--- src/rtl/serial_subtractor_pkg.sv ---
`default_nettype none
// ============================================================================
//  Module   : serial_subtractor_pkg
//  Purpose  : Shared state encodings and sizing helper for the bit-serial
//             subtractor.
//  Revision : 1.0  initial release
// ============================================================================
package serial_subtractor_pkg;

   // Controller states (explicit 2-bit encoding)
   typedef enum logic [1:0] {
      IDLE = 2'd0,
      RUN  = 2'd1,
      DONE = 2'd2
   } state_t;

   // Bit-counter width: enough to count 0..WIDTH-1, never narrower than 1 bit
   function automatic int cnt_width(input int w);
      return (w <= 2) ? 1 : $clog2(w);
   endfunction

endpackage
`default_nettype wire

--- src/rtl/serial_subtractor_full_subtractor.sv ---
`default_nettype none
// ============================================================================
//  Module   : full_subtractor
//  Purpose  : 1-bit full subtractor cell, d = a - b - bin, with borrow out.
//  Revision : 1.0  initial release
// ============================================================================
module full_subtractor (
   input  logic a,
   input  logic b,
   input  logic bin,
   output logic d,
   output logic bout
);

   logic w_axb;

   // Difference bit and borrow out; borrow arises when b exceeds a, or they
   // are equal and a borrow is already pending.
   always_comb begin
      w_axb = a ^ b;
      d     = w_axb ^ bin;
      bout  = (~a & b) | (~w_axb & bin);
   end

endmodule
`default_nettype wire

--- src/rtl/serial_subtractor.sv ---
`default_nettype none
// ============================================================================
//  Module   : serial_subtractor
//  Purpose  : Bit-serial unsigned subtractor, diff = a - b, LSB first, one bit
//             per clock through a single full-subtractor cell.
//             start/busy/done handshake; results held until next start.
//  Revision : 1.0  initial release
// ============================================================================
module serial_subtractor
   import serial_subtractor_pkg::*;
#(
   parameter int WIDTH = 8
) (
   input  logic             clk,
   input  logic             rst_n,
   input  logic             start,
   input  logic [WIDTH-1:0] a,
   input  logic [WIDTH-1:0] b,
   output logic             busy,
   output logic             done,
   output logic [WIDTH-1:0] diff,
   output logic             borrow,
   output logic             zero
);

   localparam int                 c_CNT_W = cnt_width(WIDTH);
   // Exit compare is against WIDTH-1 so a power-of-two WIDTH never needs the
   // counter to reach WIDTH (which would not fit in c_CNT_W bits).
   localparam logic [c_CNT_W-1:0] c_LAST  = c_CNT_W'(WIDTH - 1);

   state_t             r_state;
   logic [WIDTH-1:0]   r_a;
   logic [WIDTH-1:0]   r_b;
   logic               r_bin;
   logic [c_CNT_W-1:0] r_cnt;

   logic               w_d;
   logic               w_bout;
   logic               w_last;
   logic [WIDTH-1:0]   w_diff_next;

   // Single shared subtractor cell working on the current LSBs
   full_subtractor u_fs (
      .a    (r_a[0]),
      .b    (r_b[0]),
      .bin  (r_bin),
      .d    (w_d),
      .bout (w_bout)
   );

   // Next diff value with the new bit entering from the MSB side
   always_comb begin
      w_last      = (r_cnt == c_LAST);
      w_diff_next = {w_d, diff[WIDTH-1:1]};
   end

   // Controller and datapath: capture in IDLE, one bit per edge in RUN,
   // single-cycle done pulse in DONE.
   always_ff @(posedge clk or negedge rst_n) begin
      if (!rst_n) begin
         r_state <= IDLE;
         r_a     <= '0;
         r_b     <= '0;
         r_bin   <= 1'b0;
         r_cnt   <= '0;
         busy    <= 1'b0;
         done    <= 1'b0;
         diff    <= '0;
         borrow  <= 1'b0;
         zero    <= 1'b0;
      end else begin
         case (r_state)
            IDLE: begin
               done <= 1'b0;
               if (start) begin
                  r_a     <= a;
                  r_b     <= b;
                  r_bin   <= 1'b0;
                  r_cnt   <= '0;
                  busy    <= 1'b1;
                  r_state <= RUN;
               end
            end
            RUN: begin
               diff  <= w_diff_next;
               r_a   <= {1'b0, r_a[WIDTH-1:1]};
               r_b   <= {1'b0, r_b[WIDTH-1:1]};
               r_bin <= w_bout;
               r_cnt <= r_cnt + 1'b1;
               if (w_last) begin
                  busy    <= 1'b0;
                  done    <= 1'b1;
                  borrow  <= w_bout;
                  zero    <= (w_diff_next == '0);
                  r_state <= DONE;
               end
            end
            DONE: begin
               done    <= 1'b0;
               r_state <= IDLE;
            end
            default: begin
               busy    <= 1'b0;
               done    <= 1'b0;
               r_state <= IDLE;
            end
         endcase
      end
   end

endmodule
`default_nettype wire

--- config.mk ---
export PLATFORM = ihp-sg13g2
export DESIGN_NAME = serial_subtractor
export DESIGN_NICKNAME = d
export VERILOG_FILES = /design/src/rtl/serial_subtractor_pkg.sv /design/src/rtl/serial_subtractor_full_subtractor.sv /design/src/rtl/serial_subtractor.sv
export SDC_FILE = /design/constraint.sdc
export NUM_CORES = 1
export LEC_CHECK = 0
export BUFFER_PORTS_ARGS = -buffer_cell sg13g2_buf_2
export CAP_MARGIN = 20
export CORE_MARGIN = 25
export CORE_UTILIZATION = 28
export CTS_CLUSTER_DIAMETER = 200
export DETAILED_ROUTE_END_ITERATION = 10
export PLACE_DENSITY = 0.49
export SLEW_MARGIN = 20
export SYNTH_ARGS = -nofsm -noshare
export SYNTH_HDL_FRONTEND = slang
export SYNTH_SLANG_ARGS = --single-unit
--- constraint.sdc ---
create_clock -name clk -period 1.9 [get_ports clk]
set_clock_uncertainty 0.2 [all_clocks]
set_input_delay 0 -clock clk [delete_from_list [all_inputs] [get_ports clk]]
set_output_delay 0 -clock clk [all_outputs]
set_load 0.1 [all_outputs]
After elaboration in Yosys (flattened, before gate mapping)
Index checks and enable logic that the tools add are counted.

cells by class
  $add $sub $neg = 1
  multipliers = 0
  div/mod/pow operators = 0
  $lt $le $gt $ge = 0
  eq/ne operators = 5
  shift-type cells = 0
  muxes and demuxes = 16
  bitwise logic cells = 8
  reduce and logical (&&, ||, !) cells = 7

operators by type and width
  operator                                       number
  case mux 8 bit (2 select lines)                2
  2-to-1 mux 8 bit                               2
  logical NOT 8 bit                              1
  case mux 3 bit (2 select lines)                1
  AND reduction 2 bit                            3
  2-to-1 mux 1 bit                               5
  2-to-1 mux 2 bit                               2
  != test 2 bit, second input constant           2
  case mux 2 bit (2 select lines)                1
  adder 3 x 1 -> 3 bit, second input constant    1
  == test 3 bit, second input constant           1
  2-to-1 mux 3 bit                               1
  NOT 1 bit                                      3
  case mux 1 bit (3 select lines)                1
  AND reduction 3 bit                            1
  bitwise AND 1 bit                              2
  == test 2 x 1 -> 1 bit, second input constant  1
  == test 2 bit, second input constant           1
  logical NOT 2 bit                              1
  case mux 1 bit (2 select lines)                1
  nonzero test 2 bit                             1
  bitwise XOR 1 bit                              2
  OR 1 bit                                       1

word-level totals
  register bits = 34
  bits in latches = 0
  RAM bits = 0
  bits in read-only memories = 0
  input port bits = 19
  output and inout bits = 12
  logic and storage cells = 47
  memories kept = 0

Longest topological paths before layout
Gate-level depths: netlist of the first run.

  word-level depth = 5
  gate-level depth with buffers = 6
  depth with buffers taken out = 4

Cells and area by module
Synthesis of the first run repeated with hierarchy kept, for this count alone.

second synthesis, totals
  cells, all modules = 122
  area, all modules = 2915.7 µm²

modules (own cells, without submodules)
  module             times used  cells an instance  area an instance (µm²)  seq. area each (µm²)
  serial_subtractor  1           117                2863.0                  1665.6
  full_subtractor    1           5                  52.6                    0.0

Worst setup path after synthesis of the first run
No wires, ideal clock.

  kind = register to register
  start point = register r_state[0]
  end point = register borrow
  library setup time = 124 ps
  arrival = 817 ps
  required time = 1576 ps
  slack = 759 ps
  stages on the path, launching flop included = 5
  path buffers = 1
  period minus slack after synthesis = 1141 ps
  cell sequence = dfrbpq_1 -> buf_8 -> nor2b_2 -> nand4_1 -> mux2_1

between the ends
  word-level cells in the longest chain between the ends = 2

RTL lines
  item                                  line                     source
  start, declared                       serial_subtractor.sv:31  state_t r_state;
  start signal, assigned                serial_subtractor.sv:61  r_state <= IDLE;
  start signal, assigned                serial_subtractor.sv:81  r_state <= RUN;
  start signal, assigned                serial_subtractor.sv:95  r_state <= DONE;
  == test 2 x 1 -> 1 bit                serial_subtractor.sv:72  case (r_state)
  AND reduction 2 bit (no source line)  -
  end signal, assigned                  serial_subtractor.sv:93  borrow <= w_bout;
  end, declared                         serial_subtractor.sv:22  output logic borrow,

Every way passes these cells.
A chain may end at the register's enable or synchronous reset.

Worst setup path after layout of the first run
  start point = register r_state[0]
  end point = register r_cnt[2]

between the ends
  word-level cells in the longest chain between the ends = 3
  elaborated cells between the ends (all ways) = 6
  classes of those cells = 2 x eq/ne; 1 x mux; 3 x reduce/logical

RTL lines
  item                                                                         line                     source
  == test 2 x 1 -> 1 bit / logical NOT 2 bit (equally long branches)           serial_subtractor.sv:72
  nonzero test 2 bit (no source line) / != test 2 bit (equally long branches)  -
  AND reduction 2 bit (no source line)                                         -
  end signal, assigned                                                         serial_subtractor.sv:89  r_cnt <= r_cnt + 1'b1;
  end, declared                                                                serial_subtractor.sv:35  logic [c_CNT_W-1:0] r_cnt;

Several ways; a longest one is shown, not always the timed one.

==> results by stage, run 1 <==
Timing:
- Measured against its own limit, the worst slew margin works out to 0.770.
- The pin slew with the least headroom to its limit is 0.576 ns.
- The upper clock frequency limit is 690 MHz.
- The number of max-fanout violations in the final report is 0.
- The minimum clock period after layout is 1.45 ns.
- Setup repair after global routing left no endpoint under its margin.
- The count of final hold-check violations is 0.
- Summed over all failing endpoints, the final setup total negative slack is 0 ns.
- The final count of negative-setup-slack endpoints is 0.
- The final number of max-transition violations came to 0.
- The post-route fraction of the period consumed by the critical path is 0.762.

Min path:
- The worst hold path begins at zero.
- The depth of the worst hold-timing path is 2.
- The path class of the tightest hold or removal check is flip-flop to flip-flop.
- The worst hold path endpoint is zero.

Floorplanning:
- The width of the die is 150 um.
- The area of the placeable core is 0.00977 mm2.
- The effective utilization at floorplan is 0.286.
- The vertical die dimension is 150 um.
- The design received a total of 0 well taps at floorplan.
- The die covers 0.0225 mm2.
- After floorplanning, the core was divided into 26 placement rows.
- Pin placement for this block handled 31 I/O pins.

Placement:
- The HPWL after detailed placement is 3600 um.
- At the end of routability-driven placement, the weighted congestion stood at 0.527.
- The number of I/O port buffers is 30.

GRT:
- Entering global routing, the biggest net connects 9 pins.
- The initial antenna violation count is 0.
- The number of global-route vias before repair is ~1200.
- The global-route congestion overflow total is 0.
- Across every metal layer, demand over resource in global routing totals 0.0328.
- The wire length of the first global-routing pass is roughly 7700 um.

Route:
- In the routed design, unresolved DRC markers number 0.
- The wire length per cell after detailed routing is 25.9 um.
- The sum of routed wire segments on Metal2 is 2710 um.
- The sum of Metal3 wire segment lengths after detailed routing is 2220 um.
- The routed layout has 1079 vias.
- The uppermost layer routed is Metal4.
- For this block, the initial DRC count from the detailed router was 41.
- For this block, the routed nets add up to 4960 um of wire.
- The number of iterations in the first detailed-routing pass is 4.
- In the routed layout, each cell is associated on average with a via count of between 5 and 6.
- Summed over all nets, wire length on Metal4 after detailed routing comes to 39 um.
- The count of nets left with antenna violations once routing finished came out at 0.

Power:
- The worst vdd rail ir drop is 3.94 mV.
- In this run the power density over the cells is 888 mW/mm2.
- For this design the static power due to leakage is roughly 0.41 uW.
- The total design power is around 3200 uW.

Synth:
- The netlist uses 18 different library cells.
- Counting every net in the synthesized netlist gives around 140.
- The average instance in the mapped netlist occupies 22.7 um2.
- Synthesis handed over a netlist of roughly 120 instances.
- The combined area of all synthesized cells is 0.00279 mm2.
- For this run, the number of Yosys warnings is 1.
- The sequential-to-total area share from yosys stat is 0.596.
- After synthesis the netlist holds a flip-flop and latch count of 34.

Clock network:
- In this run the deepest clock path goes through 2 buffers.
- Counting every sink on the clock net gives 34.
- The total CTS buffers is 9.
- The cell at the root of the clock tree is buf_4.
- The clock slew at the register clock pins of the worst setup and hold paths is 0.04 ns.
- TritonCTS built the clock tree.
- The post-cts sizing count is 0.
- The clock latency at the later pin of the worst-skew pair is between 0.2 and 0.25 ns.
- CTS built an H-tree with a depth of 3.

Outcome:
- The flow ran to the end, and the final reports show no timing, DRC or antenna violations.

Finish:
- The signed area change from the synthesized netlist to the final layout is 28.1%.
- The filler cell count in the final layout is 624.
- 0 antenna diodes ended up in the layout.
- Leaving out fill and tap cells, the most frequent cell in the layout is mux2_1.
- In the final design database the tool counted between 200 and 250 nets.
- In the layout the commonest cells are 36 x mux2_1, 34 x dfrbpq_1, 30 x buf_2.
- The share of post-route cells with drive strength above 1 is 0.214.

Setup path:
- The classification of the worst setup path is flip-flop to flip-flop.
- Data on the critical path arrives at its endpoint at 1.35 ns.
- For the worst setup path, the data required time is 1.80 ns.
- The depth of the worst register-to-register path is 4.
- The worst setup path is launched from a flip-flop.
- In this run the worst path has a maximum fanout of 8.
- The worst setup path is captured at a flip-flop.
- In this run the critical register-to-register path is launched from r_state[0].
- The terminus of the critical flop-to-flop path is r_cnt[2].
- The worst reg-to-reg setup slack is approximately 0.45 ns.

Flow run:
- Max-cap violations in this run came to 0.
worst max path at each step:
stage / start / end / slack, ns
global placement: r_state[0] / r_b[4] / 0.51
CTS: r_state[0] / r_cnt[2] / 0.44
global route: r_state[0] / r_cnt[2] / 0.37
detailed placement: r_state[0] / r_cnt[2] / 0.46
floorplan: r_state[0] / borrow / 0.76
finish: r_state[0] / r_cnt[2] / 0.45
flip-flops by register name, summed over array words and instances (netlist names):
name     count
borrow       1
busy         1
diff         8
done         1
r_a          8
r_b          8
r_bin        1
r_cnt        3
r_state      2
zero         1
what timing repair did:
action / 4_1_cts / 5_1_grt
setup endpoints to repair: 0 / 0
endpoints found under the hold margin: 22 / 0
hold buffers: 20 / 0
setup buffers: 0 / 0
logic make-up (layout without fill, tap and decap cells):
family                    count (synthesis)  in the layout  share of synthesized area
buffers and inverters                    13             82                     0.0370
muxes                                    36             36                      0.234
AOI/OAI and AO/OA                        19             19                     0.0642
DFF                                      34             34                      0.596
xor gates and xnor gates                  2              2                     0.0104
and+or+nand+nor                          19             19                     0.0584
critical path, stage by stage (launching register included):
cell and delay [ns]:
dfrbpq_1 0.25, o21ai_1 0.49, buf_1 0.25, o21ai_1 0.09, o21ai_1 0.04
stage by stage:
stage	utilization	setup slack (ns)	instances	hold slack, ns	instance area (um2)
3_5_place_dp	0.316	0.459	157	0.0235	3090
2_1_floorplan	-	0.759	123	-0.103	2790
6_report	0.366	0.452	192	0.0925	3580
3_3_place_gp	0.316	0.509	157	0.0288	3090
4_1_cts	0.366	0.437	192	0.0939	3580
5_1_grt	0.366	0.371	192	0.103	3580
Yosys cell counts (all sizes together):
library cell	instances	area [um2]
nor2	2	14.5
mux2	36	653
inv	8	43.5
o21ai	12	109
nand2b	3	27.2
nor4	1	10.9
a21oi	3	27.2
nor3	1	9.07
a22oi	4	43.4
xnor2	1	14.5
buf	5	59.9
xor2	1	14.5
nand4	1	10.9
nand3	3	27.2
dfrbpq	34	1670
nand2	7	50.8
nor2b	1	12.7
metal layers:
layer | GRT usage | vias to the layer above
Metal5 | 0 | -
Metal4 | 0 | 0
Metal3 | 0.0522 | 10
Metal2 | 0.0826 | 472
Metal1 | - | 597
power breakdown:
| part | switching, uW | internal, uW | total [uW] |
|---|---|---|---|
| Combinational | 699 | 549 | 1250 |
| Sequential | 159 | 1410 | 1570 |
| Clock | 174 | 183 | 357 |
area by class of cell:
class | instances | area (um2) | share of cell area
clock buffer | 9 | 131 | 0.0365
multi-input combinational | 76 | 1030 | 0.287
timing repair buffer | 59 | 680 | 0.190
sequential | 34 | 1670 | 0.466
clock inverter | 6 | 32.7 | 0.00913
inverter | 8 | 43.5 | 0.0122
Power figures use the tool's default switching activity.
==> run 2, diff against run 1 <==
==> constraint.sdc (replaced) <==
create_clock -name clk -period 1.44 [get_ports clk]
set_clock_uncertainty 0.2 [all_clocks]
set_input_delay 0 -clock clk [delete_from_list [all_inputs] [get_ports clk]]
set_output_delay 0 -clock clk [all_outputs]
set_load 0.1 [all_outputs]
==> results by stage, run 2 (synthesis gave the netlist of run 1 again) <==
Outcome:
- The flow ran to the end, and the final reports show no timing, DRC or antenna violations.

Min path:
- The worst hold path belongs to the class flip-flop to flip-flop.

Clock network:
- Clock tree synthesis selected as its root buffer the cell buf_4.
- The clock latency at the later pin of the worst-skew pair came to 0.23 ns (about the same).
- The deepest level of the CTS H-tree is 3 (unchanged).
- The number of buffers on the longest clock path is 2 (unchanged).
- The clock slew at the register clock pins of the worst setup and hold paths is 0.05 ns (about the same).
- The CTS tree is built.
- The number of sinks on the clock net is 34 (unchanged).
- The total CTS buffers is 9 (unchanged).

Timing:
- The tightest slew margin relative to the limit is 0.906 (+0.136).
- The post-route fraction of the period consumed by the critical path is 0.899 (+0.136).
- The minimum clock period after layout came to 1.29 ns (-0.154 ns).
- The final number of max-transition violations is 0 (unchanged).
- The final count of negative-setup-slack endpoints is 0 (unchanged).
- The count of final hold-check violations was 0 (unchanged).
- The setup TNS is 0 ns (unchanged).
- The upper clock frequency limit was 773 MHz (+12%).
- The pin slew with the least headroom to its limit came to 0.236 ns (-0.341 ns).
- The number of max-fanout violations in the final report is 0 (unchanged).
- Setup repair after global routing left no endpoint under its margin.

GRT:
- The number of global-route vias before repair is 1165 (-1.6%).
- The largest net degree at the start of global routing is 9 (unchanged).
- The global-route congestion overflow total came to 0 (unchanged).
- The initial antenna violation count is 0 (unchanged).
- The wire length of the first global-routing pass is 7780 um (+0.75%).
- The total global routing track utilization came to 0.0331 (+0.000273).

Power:
- The leakage dissipation came to 0.408 uW (+0.30%).
- The power density of the placed cells came to 1170 mW/mm2 (+32%).
- The total design power came to 4180 uW (+32%).
- The worst vdd rail ir drop is 6.63 mV (+68%).

Setup path:
- The peak fanout along the critical path was 7 (-1).
- The classification of the worst setup path is flip-flop to flip-flop.
- The nature of the critical path endpoint is a flip-flop.
- The longest individual stage delay on the worst path was 0.40 ns (-0.09 ns).
- The data required time at the worst endpoint was 1.33 ns (-0.47 ns).
- The worst reg-to-reg setup slack came to 0.15 ns (-0.31 ns).
- The critical path goes through nor2_1 -> a22oi_1 -> dlygate4sd3_1 -> o21ai_1.
- The data arrival time of the worst path was 1.19 ns (-0.16 ns).
- For this design, the slowest cell found on the critical path is dlygate4sd3_1.
- STA classifies the critical path startpoint as a flip-flop.

Route:
- The number of DRC violations after detailed-routing iteration 0 was 38 (-7.3%).
- The number of antenna-violating nets in the routed design is 0 (unchanged).
- The remaining routing DRC violations was 0 (unchanged).
- The total wirelength of the detailed-routed design is 5110 um (+2.9%).
- The number of vias per cell is 5.65 (+0.62%).
- The wire length per cell after detailed routing is 26.3 um (+1.8%).
- The number of iterations in the first detailed-routing pass is 4 (unchanged).
- The total number of vias is 1097 (+1.7%).

Finish:
- The share of post-route cells with drive strength above 1 is 0.211 (-0.00220).
- The final net count was 209 (+0.97%).
- The largest registers in the layout are diff (8), r_a (8), r_b (8).
- The diode insertion count for antenna repair is 0 (unchanged).
- The library cell used most frequently in the layout, excluding fill and tap cells, is mux2_1.
- The post-layout utilization of the core is 0.366 (unchanged).
- The signed area change from the synthesized netlist to the final layout is 28.1% (unchanged).
- The library cells used most frequently in the layout, excluding fill and tap cells, are 36 x mux2_1, 34 x dfrbpq_1, 31 x buf_2.

Placement:
- The number of I/O port buffers is 30 (unchanged).
- The weighted congestion reported at the end of routability-driven placement is 0.524 (-0.61%).
- The HPWL after detailed placement is 3680 um (+2.2%).

Floorplanning:
- The width of the die is 150 um (unchanged).
- The number of tap instances is 0 (unchanged).
- The die area is 0.0225 mm2 (unchanged).
- The boundary pin count is 31 (unchanged).
- The vertical die dimension came to 150 um (unchanged).
- The area of the placeable core is 0.00977 mm2 (unchanged).
- The effective utilization at floorplan is 0.286 (unchanged).
- The row count came to 26 (unchanged).

Flow run:
- The max-cap violation count came to 0 (unchanged).
-- run 2: cell count changes in the layout (fill, tap and decap cells not counted), sizes merged --
cell | previous run | this run
buf | 48 | 50
-- run 2: worst paths after layout --
kind	start	to	cells past startpoint
max	r_state[1]	r_a[7]	4
max in group asynchronous	rst_n	diff[1]	4
max reg2reg	r_state[1]	r_a[7]	4
min reg2reg	zero	zero	2
min	zero	zero	2
min in group asynchronous	rst_n	r_cnt[1]	2
-- run 2: power breakdown --
part,switching [uW],internal [uW],total [uW]
Sequential,215,1870,2080
Clock,232,241,474
Combinational,920,710,1630
-- run 2: critical path: cells and delay by family, from the launching register on --
kind	cells	cell delay (ns)
AOI/OAI and AO/OA	2	0.17
buffers and inverters	1	0.40
DFF	1	0.23
and+or+nand+nor	1	0.15
-- run 2: final cells by class --
class | count | area, um2
inverter | 8 | 43.5
clock buffer | 9 | 131
sequential | 34 | 1670
fill | 621 | 6190
timing repair buffer | 61 | 680
clock inverter | 6 | 32.7
multi-input combinational | 76 | 1030
-- run 2: metal layers --
layer	up-vias	wire, um	global-route usage	share of wire
Metal4	0	18	0	0.0035
Metal2	491	2830	0.0836	0.55
Metal3	5	2260	0.0523	0.44
Metal1	601	-	-	-
Metal5	-	0	0	0
-- run 2: repair_timing --
| item | 4_1_cts | 5_1_grt |
|---|---|---|
| hold buffers | 20 | 0 |
| resized for setup | 0 | 0 |
| hold endpoints to repair | 29 | 0 |
| setup buffers | 0 | 0 |
-- run 2: stage by stage --
step           setup WS, ns  std cells  hold WS, ns  instance area [um2]
3_3_place_gp          0.226        159       0.0239                 3090
5_1_grt              0.0614        194        0.107                 3580
2_1_floorplan         0.299        123       -0.103                 2790
3_5_place_dp          0.173        159       0.0219                 3090
4_1_cts               0.164        194       0.0885                 3580
6_report              0.146        194       0.0858                 3580
